===== config.mk =====
export PLATFORM = asap7
export DESIGN_NAME = dmem_imem_arbiter
export DESIGN_NICKNAME = d
export VERILOG_FILES = /design/src/rtl/mem_arb_pkg.sv /design/src/rtl/mem_req_slot.sv /design/src/rtl/dmem_imem_arbiter.sv
export SDC_FILE = /design/constraint.sdc
export NUM_CORES = 1
export LEC_CHECK = 0
export BUFFER_PORTS_ARGS = -buffer_cell BUFx2_ASAP7_75t_R
export CAP_MARGIN = 15
export CORE_AREA = 1 1 23.8 24
export CORNER = TC
export DETAILED_ROUTE_END_ITERATION = 6
export DIE_AREA = 0 0 24.8 25
export GPL_ROUTABILITY_DRIVEN = 0
export HOLD_SLACK_MARGIN = 5.0
export PLACE_DENSITY = 0.61
export SLEW_MARGIN = 20
export SYNTH_ARGS = -nofsm -noshare
export SYNTH_HDL_FRONTEND = slang
export SYNTH_SLANG_ARGS = --single-unit

===== constraint.sdc =====
# times in ps, capacitances in fF
create_clock -name clk -period 350 [get_ports clk]
set_clock_uncertainty 20 [all_clocks]
set_input_delay 52.5 -clock clk [delete_from_list [all_inputs] [get_ports clk]]
set_output_delay 52.5 -clock clk [all_outputs]
set_load 1 [all_outputs]

===== src/rtl/mem_arb_pkg.sv =====
// Shared types for the I/D memory-port arbiter: FSM state, transaction owner and request record.
package mem_arb_pkg;

  localparam int PKG_ADDR_W = 32;
  localparam int PKG_DATA_W = 32;
  localparam int PKG_MASK_W = PKG_DATA_W / 8;

  typedef enum logic [1:0] {
    IDLE  = 2'd0,
    ISSUE = 2'd1,
    WAIT  = 2'd2
  } arb_state_t;

  typedef enum logic {
    OWN_I = 1'b0,
    OWN_D = 1'b1
  } arb_owner_t;

  typedef struct packed {
    logic [PKG_ADDR_W-1:0] addr;
    logic [PKG_MASK_W-1:0] rmask;
    logic [PKG_MASK_W-1:0] wmask;
    logic [PKG_DATA_W-1:0] wdata;
  } mem_req_t;

  function automatic logic req_active(input mem_req_t r);
    return (|r.rmask) | (|r.wmask);
  endfunction

  function automatic arb_owner_t other_owner(input arb_owner_t o);
    return (o == OWN_I) ? OWN_D : OWN_I;
  endfunction

endpackage


===== src/rtl/mem_req_slot.sv =====
// One-entry pending buffer for a single requester: captures a request pulse, holds it until
// the arbiter issues it. A pulse arriving while full or while this requester is locked is dropped.
module mem_req_slot
  import mem_arb_pkg::*;
(
  input  logic     clk,
  input  logic     rst,
  input  mem_req_t req,
  input  logic     locked,
  input  logic     clear,
  output logic     full,
  output logic     drop,
  output mem_req_t entry
);

  logic valid;
  logic capture;

  assign valid   = req_active(req);
  assign capture = valid & ~full & ~locked;
  assign drop    = valid & (full | locked);

  always_ff @(posedge clk) begin
    if (rst) begin
      full  <= 1'b0;
      entry <= '0;
    end else if (capture) begin
      full  <= 1'b1;
      entry <= req;
    end else if (clear) begin
      full  <= 1'b0;
    end
  end

endmodule


===== src/rtl/dmem_imem_arbiter.sv =====
// Shares one non-pipelined memory port between instruction fetch (I) and data (D) requesters.
// Round-robin between captured requests, one transaction outstanding, response routed to its owner.
module dmem_imem_arbiter
  import mem_arb_pkg::*;
#(
  parameter int ADDR_W = PKG_ADDR_W,
  parameter int DATA_W = PKG_DATA_W
) (
  input  logic                clk,
  input  logic                rst,
  input  logic [ADDR_W-1:0]   i_addr,
  input  logic [DATA_W/8-1:0] i_rmask,
  output logic [DATA_W-1:0]   i_rdata,
  output logic                i_resp,
  input  logic [ADDR_W-1:0]   d_addr,
  input  logic [DATA_W/8-1:0] d_rmask,
  input  logic [DATA_W/8-1:0] d_wmask,
  input  logic [DATA_W-1:0]   d_wdata,
  output logic [DATA_W-1:0]   d_rdata,
  output logic                d_resp,
  output logic [ADDR_W-1:0]   mem_addr,
  output logic [DATA_W/8-1:0] mem_rmask,
  output logic [DATA_W/8-1:0] mem_wmask,
  output logic [DATA_W-1:0]   mem_wdata,
  input  logic [DATA_W-1:0]   mem_rdata,
  input  logic                mem_resp,
  output logic                busy
);

  arb_state_t  state;
  arb_owner_t  grant;
  arb_owner_t  owner;
  arb_owner_t  last_grant;
  arb_owner_t  next_grant;
  mem_req_t    mem_q;
  mem_req_t    i_req, d_req;
  mem_req_t    i_entry, d_entry;
  logic        i_full, d_full;
  logic        i_drop, d_drop;
  logic        i_locked, d_locked;
  logic        i_clear, d_clear;
  logic        resp_ok;
  logic [DATA_W-1:0] i_rdata_q, d_rdata_q;

  assign i_req = '{addr: i_addr, rmask: i_rmask, wmask: '0, wdata: '0};
  assign d_req = '{addr: d_addr, rmask: d_rmask, wmask: d_wmask, wdata: d_wdata};

  // Only a response seen in WAIT belongs to a transaction; anything else is stale or spurious.
  assign resp_ok = (state == WAIT) & mem_resp;

  // The owner may post its next request in the same cycle its response arrives.
  assign i_locked = (state == WAIT) & (owner == OWN_I) & ~mem_resp;
  assign d_locked = (state == WAIT) & (owner == OWN_D) & ~mem_resp;

  assign i_clear = (state == ISSUE) & (grant == OWN_I);
  assign d_clear = (state == ISSUE) & (grant == OWN_D);

  mem_req_slot u_i_slot (
    .clk    (clk),
    .rst    (rst),
    .req    (i_req),
    .locked (i_locked),
    .clear  (i_clear),
    .full   (i_full),
    .drop   (i_drop),
    .entry  (i_entry)
  );

  mem_req_slot u_d_slot (
    .clk    (clk),
    .rst    (rst),
    .req    (d_req),
    .locked (d_locked),
    .clear  (d_clear),
    .full   (d_full),
    .drop   (d_drop),
    .entry  (d_entry)
  );

  always_comb begin
    next_grant = OWN_I;
    if (i_full && d_full) begin
      next_grant = other_owner(last_grant);
    end else if (d_full) begin
      next_grant = OWN_D;
    end
  end

  // mem_q is loaded at grant time so the downstream pulse is a clean register output in ISSUE.
  always_ff @(posedge clk) begin
    if (rst) begin
      state      <= IDLE;
      grant      <= OWN_I;
      owner      <= OWN_I;
      last_grant <= OWN_I;
      mem_q      <= '0;
    end else begin
      mem_q <= '0;
      case (state)
        IDLE: begin
          if (i_full || d_full) begin
            grant <= next_grant;
            mem_q <= (next_grant == OWN_D) ? d_entry : i_entry;
            state <= ISSUE;
          end
        end
        ISSUE: begin
          owner      <= grant;
          last_grant <= grant;
          state      <= WAIT;
        end
        WAIT: begin
          if (mem_resp) begin
            state <= IDLE;
          end
        end
        default: state <= IDLE;
      endcase
    end
  end

  always_ff @(posedge clk) begin
    if (rst) begin
      i_rdata_q <= '0;
      d_rdata_q <= '0;
    end else if (resp_ok) begin
      if (owner == OWN_I) begin
        i_rdata_q <= mem_rdata;
      end else begin
        d_rdata_q <= mem_rdata;
      end
    end
  end

  assign i_resp  = resp_ok & (owner == OWN_I);
  assign d_resp  = resp_ok & (owner == OWN_D);
  assign i_rdata = i_resp ? mem_rdata : i_rdata_q;
  assign d_rdata = d_resp ? mem_rdata : d_rdata_q;

  assign mem_addr  = mem_q.addr;
  assign mem_rmask = mem_q.rmask;
  assign mem_wmask = mem_q.wmask;
  assign mem_wdata = mem_q.wdata;
  assign busy      = (state != IDLE);

  always_ff @(posedge clk) begin
    if (!rst) begin
      assert (!i_drop)
        else $warning("dmem_imem_arbiter: I request dropped (slot full or transaction outstanding)");
      assert (!d_drop)
        else $warning("dmem_imem_arbiter: D request dropped (slot full or transaction outstanding)");
    end
  end

endmodule


==> results.cfg, run 1 <==
[layout]
nNetsFinal = 1812
area_growth_pct = 38.6
layout.cells.non_filler = 1847
layout-drive-gt1-share = 0.570
antenna_cells = 0
fill_cells = 2330
final_common_cell = BUFx2
final_cell_mix = BUFx2 (529), DFFHQNx1 (250), INVx1 (185)

[worst_hold_path]
hold_path.class = in2reg
holdPathStages = 4
holdCritStartpoint = d_wdata[27]
holdPathEnd = u_d_slot.entry[27]$_SDFFE_PP0P_

[drt]
first_iter_violations = 216
ant_nets = 0
viasPerCell = 6.72
avgRoutedWirePerCell_um = 2.26
drt_pass1_iterations = 4
route.vias.total = 12400
drt-total-wl_um = 4170
route.detailed.drc = 0

[critical_path]
r2r_end = u_d_slot.entry[54]$_SDFFE_PP0P_
worstPathArrival_ps = 334
reg2reg_depth = 7
crit_chain = INVx4, OR4x2, BUFx12f, NAND2x2, OA21x2, BUFx2
ff2ff_setup_slack_ps = 6
reg2reg_from = state[0]$_SDFFE_PP0P_
crit_type = reg2out
worstPathRequired_ps = 278
crit_path_end_kind = output pin
cp-start-kind = flop
path_delay_family = simple AND/OR/NAND/NOR gates
max_stage_delay_ps = 64
cp_slowest_cell = DFFHQNx1
critical_path.max_fanout = 34
path_buf_inv = 3

[cts]
clk_path_buf_depth = 3
cts_root_buf = BUFx8
cts_tree = built
insertion_delay_ps = 85
clkTransAtPathRegs_ps = 18
cts.sinks = 250
h-tree-depth = 1
cts_buffers = 16

[sta]
whs_ps = 10.8
grt_setup_unrepaired = yes
finalSetupViolCount = 66
finalCriticalPeriod_ps = 406
timing.fmax_mhz = 2460
worst_slack_ps = -56.4
tightest_slew_ps = 165
finalCritPeriodShare = 1.16
relSlewSlack = 0.484
drv_slew = 0
hold_viol = 0

[pwr]
irDropWorstVdd_v = 0.00318
p_per_area_nw_per_um2 = 9990
p_leak_uw = 0.206

[global_route]
grt_pass1_wl_um = 6210
grt_overflow = 0
grt_max_degree = 73
grt_usage = 0.0775
grt_pass1_vias = 11800

[placement]
io_buffers = 281
dp.final_hpwl_um = 2640
placedCellCount = 1498

[die]
core_area_um2 = 516
dieHeight_um = 25
ioPinCount = 282
num_rows = 84
dieWidth_um = 24.8
dieArea_um2 = 620
start_util = 0.288

[synthesis]
async_flop_share = 0
yosysSeqAreaShare = 0.492
syn-num-nets = 1260
synthTopCellsByArea = DFFHQNx1 (49%), OA211x2 (14%), AO21x1 (6.3%)
yosys.area.top_type = DFFHQNx1
post-synth-top-area-fraction = 0.492
ys_ff_latch = 250
avgSynthCellArea_um2 = 0.133
syn_inst = 1117
synth-main-ff-cell = DFFHQNx1
yosys.cell_types.count = 24
synth_area_um2 = 148
ys_warn_count = 1

[flow_run]
drv_cap = 0

[status]
violations = setup timing
status = complete, but fails checks
-- flip-flops by register name, summed over array words and instances, names as in the netlist --
register	cells
d_rdata_q	32
grant	1
i_rdata_q	32
last_grant	1
mem_addr	32
mem_rmask	4
mem_wdata	32
mem_wmask	4
state	2
u_d_slot.entry	72
u_d_slot.full	1
u_i_slot.entry	36
u_i_slot.full	1
-- logic make-up (layout without fill, tap and decap cells) --
logic type,after synthesis,count (layout),share of synthesized area
simple gates,226,226,0.143
compound gates,352,352,0.250
flops,250,250,0.492
buf+inv,289,851,0.115
-- report_power, final --
part / switching [µW] / internal (µW) / total (µW)
combinational: 177 / 220 / 396
sequential: 30.7 / 930 / 960
clock: 309 / 386 / 695
total: 516 / 1540 / 2050
-- synth_stat cells, types with 7 or more instances --
| cell | count |
|---|---|
| NOR2x1 | 76 |
| OA21x2 | 65 |
| INVx1 | 187 |
| AO21x1 | 107 |
| NAND2x1 | 65 |
| OR4x1 | 7 |
| AND5x1 | 33 |
| BUFx3 | 34 |
| OR3x1 | 37 |
| BUFx6f | 13 |
| OA211x2 | 172 |
| DFFHQNx1 | 250 |
| BUFx2 | 54 |
-- area by class of cell --
| class | instances | area (µm²) | share of cell area |
|---|---|---|---|
| clock buffer | 25 | 6.44 | 0.0314 |
| clock inverter | 3 | 0.262 | 0.00128 |
| inverter | 188 | 8.33 | 0.0405 |
| multi-input combinational | 578 | 61.1 | 0.297 |
| sequential | 250 | 72.9 | 0.355 |
| tap | 168 | 4.90 | 0.0238 |
| timing repair buffer | 635 | 51.6 | 0.251 |
-- worst min-delay path: cells and delay by family --
kind            cells  cell delay (ps)
buf+inv             3               49
compound gates      1               30
-- worst max-delay path by stage --
stage                                from          end  cells past startpoint
floorplan           state[0]$_SDFFE_PP0P_   d_rdata[0]                      6
global placement    state[0]$_SDFFE_PP0P_  i_rdata[11]                      7
detailed placement  state[0]$_SDFFE_PP0P_   d_rdata[6]                      6
CTS                 state[0]$_SDFFE_PP0P_  d_rdata[25]                      6
global route        state[0]$_SDFFE_PP0P_  d_rdata[23]                      6
finish              state[0]$_SDFFE_PP0P_  d_rdata[27]                      6
-- per-stage QoR --
stage | setup TNS, ps | util | worst slack (ps) | total power, µW | instance area, µm²
floorplan | 0 | - | 49.8 | 1220 | 148
CTS | -3788 | 0.393 | -47.7 | 2050 | 202
global route | -3624 | 0.399 | -64.0 | 2100 | 205
global placement | 0 | 0.328 | 27.4 | 1300 | 169
finish | -2892 | 0.399 | -56.4 | 2050 | 205
detailed placement | 0 | 0.328 | 23.6 | 1300 | 169
-- what timing repair did --
| action | in CTS | in global routing |
|---|---|---|
| pin swaps | 1 | 10 |
| resized for setup | 77 | 58 |
| cloned | 11 | 5 |
| hold buffers | 283 | 0 |
| setup endpoints to repair | 66 | 103 |
| endpoints found under the hold margin | 175 | 0 |
| setup buffers | 22 | 5 |
-- per-layer routing --
metal  routed length, µm  track usage  vias to the layer above
M1                     -            -                     4859
M2                  1600        0.174                     6543
M3                  1990        0.161                      810
M4                   375       0.0180                      195
M5                   203       0.0235                        0
M6                     0            0                        0
M7                     0            0                        -
Note: power is estimated with default switching activity, not from simulation.
==> run 2: changes to the inputs <==
Settings changed: RECOVER_POWER set to 25.
==> run 2 against run 1 <==
The run still ends with setup timing unresolved. First-iteration DRC count stayed put. Die area unchanged. Via count unchanged. Largest cell class unchanged. Largest power group unchanged.
==> results.cfg, run 2 (same netlist as run 1, synthesis figures left out) <==
[sta]
worst_slack_ps = -56.4
timing.fmax_mhz = 2460
finalCriticalPeriod_ps = 406
drv_slew = 0
tightest_slew_ps = 165
whs_ps = 10.8
finalSetupViolCount = 66
finalCritPeriodShare = 1.16
hold_viol = 0
grt_setup_unrepaired = yes
relSlewSlack = 0.484

[layout]
layout-drive-gt1-share = 0.570
antenna_cells = 0
layout.cells.non_filler = 1847
reg_top3 = u_d_slot.entry (72), u_i_slot.entry (36)
regMostFlops = u_d_slot.entry
largest_register_ffs = 72
nNetsFinal = 1812
area_growth_pct = 38.6
final_common_cell = BUFx2
final_cell_mix = BUFx2 (530), DFFHQNx1 (250), INVx1 (185)

[pwr]
total_power_uw = 2050
p_leak_uw = 0.206
p_per_area_nw_per_um2 = 9990
irDropWorstVdd_v = 0.00318

[global_route]
grt_overflow = 0
grt_pass1_vias = 11800
busiest_layer = M2
gr-usage-m4 = 0.0180
use_m3 = 0.161
grt_util_m2 = 0.174
grt_max_degree = 73
grt_pass1_wl_um = 6210
grt_usage = 0.0775

[cts]
clkTransAtPathRegs_ps = 18
clk_path_buf_depth = 3
cts.sinks = 250
cts_tree = built
cts_buffers = 16
insertion_delay_ps = 85
cts_root_buf = BUFx8
h-tree-depth = 1

[critical_path]
reg2reg_depth = 7
critical_path.max_fanout = 34
crit_path_end_kind = output pin
crit_type = reg2out
cp-start-kind = flop
worstPathArrival_ps = 334
worstPathRequired_ps = 278
reg2reg_from = state[0]$_SDFFE_PP0P_
ff2ff_setup_slack_ps = 2
r2r_end = u_d_slot.entry[54]$_SDFFE_PP0P_

[worst_hold_path]
holdCritStartpoint = d_wdata[27]
holdPathEnd = u_d_slot.entry[27]$_SDFFE_PP0P_
holdPathStages = 4
hold_path.class = in2reg

[die]
start_util = 0.288
core_area_um2 = 516
ioPinCount = 282
num_rows = 84
dieArea_um2 = 620
dieWidth_um = 24.8
dieHeight_um = 25

[drt]
route.vias.total = 12400
route.detailed.drc = 0
first_iter_violations = 216
drt_pass1_iterations = 4
avgRoutedWirePerCell_um = 2.26
viasPerCell = 6.72
ant_nets = 0
drt-total-wl_um = 4170

[status]
status = complete, but fails checks
violations = setup timing

[placement]
dp.final_hpwl_um = 2640
placedCellCount = 1498
io_buffers = 281

[flow_run]
drv_cap = 0
[run 2: cell count changes in the layout (fill, tap and decap cells not counted)]
cell   before  now
BUFx2     529  530
BUFx3      71   70
[run 2: worst max-delay path, cell delays in order (launching register included)]
cell and delay (ps):
DFFHQNx1 64, INVx4 12, OR4x2 57, BUFx12f 27, NAND2x2 26, OA21x2 24, BUFx2 19
[run 2: how the worst max path moves through the flow]
stage,to,cells after the start,slack [ps],start
2_1_floorplan,d_rdata[0],6,50,state[0]$_SDFFE_PP0P_
3_3_place_gp,i_rdata[11],7,27,state[0]$_SDFFE_PP0P_
3_5_place_dp,d_rdata[6],6,24,state[0]$_SDFFE_PP0P_
4_1_cts,d_rdata[25],6,-48,state[0]$_SDFFE_PP0P_
5_1_grt,d_rdata[23],6,-64,state[0]$_SDFFE_PP0P_
6_report,d_rdata[27],6,-56,state[0]$_SDFFE_PP0P_
[run 2: layout make-up]
| type | count | area [µm²] |
|---|---|---|
| clock buffers | 25 | 6.44 |
| clock inverters | 3 | 0.262 |
| fillers | 2331 | 310 |
| inverters | 188 | 8.33 |
| multi-input cells | 578 | 61.1 |
| flip-flops and latches | 250 | 72.9 |
| well taps | 168 | 4.90 |
| repair buffers | 635 | 51.6 |
[run 2: stage by stage]
stage | setup TNS (ps) | area (µm²) | worst slack (ps) | util
floorplan | 0 | 148 | 49.8 | -
global placement | 0 | 169 | 27.4 | 0.328
detailed placement | 0 | 169 | 23.6 | 0.328
CTS | -3788 | 202 | -47.7 | 0.393
global route | -3624 | 205 | -64.0 | 0.398
finish | -2893 | 205 | -56.4 | 0.398
[run 2: metal layers]
layer,routed length [µm],vias to the layer above
M1,-,4859
M2,1600,6543
M3,1990,810
M4,375,195
M5,203,0
M6,0,0
M7,0,-
[run 2: report_power, final]
group	internal, µW	total (µW)	switching (µW)
clock network	386	695	309
registers	930	960	30.7
logic	219	396	177
[run 2: timing repair]
action,in CTS,in global routing
hold buffers,283,0
setup buffers,22,5
cloned,11,5
hold endpoints to repair,175,0
endpoints found under the setup margin,66,103
resized for setup,77,58
pin swaps,1,10
==> run 3: changes to the inputs <==
Settings changed: CORE_AREA 1 1 23.8 24 to 1 1 30.3 18.9, DIE_AREA 0 0 24.8 25 to 0 0 31.3 19.9.
==> run 3 against run 2 <==
The flow still finishes with violations (setup timing). Die area grew 0.46%. Cell count shrank 1.7%. Sequential cell count is the same. Global-route usage shrank 0.18 points. Worst setup slack gained 5.5 ps. Utilization shrank 2.1 points. Register-to-register slack lost 2 ps. Critical endpoint is now i_rdata[18].
==> results.cfg, run 3 (same netlist as run 1, synthesis figures left out) <==
[drt]
first_iter_violations = 245
route.detailed.drc = 0
avgRoutedWirePerCell_um = 2.25
viasPerCell = 6.76
ant_nets = 0
routed-wl-m4_um = 358
drt_pass1_iterations = 4
drt-total-wl_um = 4080
wl_m3_um = 1880
drt-m2-wl_um = 1600
route.vias.total = 12300

[pwr]
seqPwrFrac = 0.499
total_power_uw = 1920
clkPwrFrac = 0.306
p_sw_uw = 492
p_leak_uw = 0.188
p_sw_frac = 0.256
intPower_uw = 1430
irDropWorstVdd_v = 0.00336
combPwrFrac = 0.196
p_per_area_nw_per_um2 = 9750

[critical_path]
path_buf_inv = 4
max_stage_delay_ps = 60
critical_path.max_fanout = 12
cp_slowest_cell = DFFHQNx1
crit_chain = INVx1, OR4x2, BUFx6f, BUFx4, OA21x2, BUFx2
crit_type = reg2out
worstPathArrival_ps = 328
crit_path_end_kind = output pin
cp_num_cells = 6
path_delay_family = buffers and inverters
worstPathRequired_ps = 278
reg2reg_depth = 6
cp-start-kind = flop

[cts]
cts.sinks = 250
cts_tree = built
h-tree-depth = 1
cts_root_buf = BUFx8
clkTransAtPathRegs_ps = 16
cts_buffers = 15
clk_path_buf_depth = 3
insertion_delay_ps = 83

[global_route]
grt_usage = 0.0757
grt_max_degree = 73
grt_pass1_vias = 11600
grt_overflow = 0
grt_pass1_wl_um = 6030

[die]
start_util = 0.284
dieArea_um2 = 623
ioPinCount = 282
core_area_um2 = 522
dieHeight_um = 19.9
num_rows = 66
dieWidth_um = 31.3

[sta]
timing.fmax_mhz = 2490
whs_ps = 9.86
finalCritPeriodShare = 1.15
grt_setup_unrepaired = yes
worst_slack_ps = -50.9
hold_viol = 0
finalSetupViolCount = 68
relSlewSlack = 0.473
finalCriticalPeriod_ps = 401
drv_slew = 0
tightest_slew_ps = 168

[layout]
nNetsFinal = 1786
antenna_cells = 0
final_common_cell = BUFx2
area_growth_pct = 32.8
reg_top3 = u_d_slot.entry (72), u_i_slot.entry (36)
final_cell_mix = BUFx2 (560), DFFHQNx1 (250), INVx1 (186)
utilization = 0.378
regMostFlops = u_d_slot.entry
largest_register_ffs = 72
layout.cells.non_filler = 1815
layout-drive-gt1-share = 0.537

[status]
violations = setup timing
status = complete, but fails checks

[worst_hold_path]
holdPathStages = 4
hold_path.class = in2reg

[placement]
io_buffers = 281
dp.final_hpwl_um = 2640
place_worst_setup_slack_ps = 6.31
placedCellCount = 1504

[flow_run]
drv_cap = 0
==> run 3: cell type report <==
cell class / count / area (µm²)
flip-flops and latches: 250 / 72.9
multi-input cells: 578 / 58.5
clock inverters: 3 / 0.219
well taps: 166 / 4.84
fillers: 2434 / 325
inverters: 188 / 8.30
clock buffers: 20 / 4.91
repair buffers: 610 / 47.2
==> run 3: worst reg2reg max path, stage by stage (launching register included) <==
cell and delay (ps):
DFFHQNx1 56, BUFx2 78, NOR2x1 57, BUFx6f 39, NAND2x2 25, BUFx3 41, NOR2x1 24
==> run 3: power groups by stage <==
| stage | Combinational, µW | Clock, µW | Sequential [µW] |
|---|---|---|---|
| 4_1_cts | 375 | 598 | 959 |
| 2_1_floorplan | 235 | 0 | 983 |
| 3_3_place_gp | 317 | 0 | 986 |
| 5_1_grt | 395 | 624 | 958 |
| 3_5_place_dp | 319 | 0 | 986 |
| 6_report | 376 | 587 | 957 |
==> run 3: timing repair <==
| action | in CTS | in global routing |
|---|---|---|
| gates resized for setup | 10 | 24 |
| hold endpoints to repair | 173 | 1 |
| hold buffers | 278 | 1 |
| setup buffers | 2 | 1 |
| pin swaps | 1 | 1 |
| cloned | 1 | 5 |
| endpoints found under the setup margin | 66 | 66 |
==> run 3: final timing paths <==
check                                       start  slack, ps                               to
setup / recovery          last_grant$_SDFFE_PP0P_        -51                      i_rdata[18]
hold / removal                          i_addr[2]         10  u_i_slot.entry[42]$_SDFFE_PP0P_
setup reg to reg       u_d_slot.full$_SDFFE_PP0P_      -0.08         mem_wdata[29]$_SDFF_PP0_
hold reg to reg   u_d_slot.entry[24]$_SDFFE_PP0P_         28         mem_wdata[24]$_SDFF_PP0_
==> run 3: layer usage <==
layer | global-route usage | part of all wire
M2 | 0.173 | 0.39
M3 | 0.151 | 0.46
M4 | 0.0206 | 0.088
M5 | 0.0236 | 0.062
M6 | 0 | 0
M7 | 0 | 0
==> run 3: per-stage QoR <==
stage	TNS, ps	cell area [µm²]
after floorplan	0	148
after global placement	0	169
after detailed placement	0	169
after CTS	-3089	195
after global routing	-4111	197
final	-2894	197
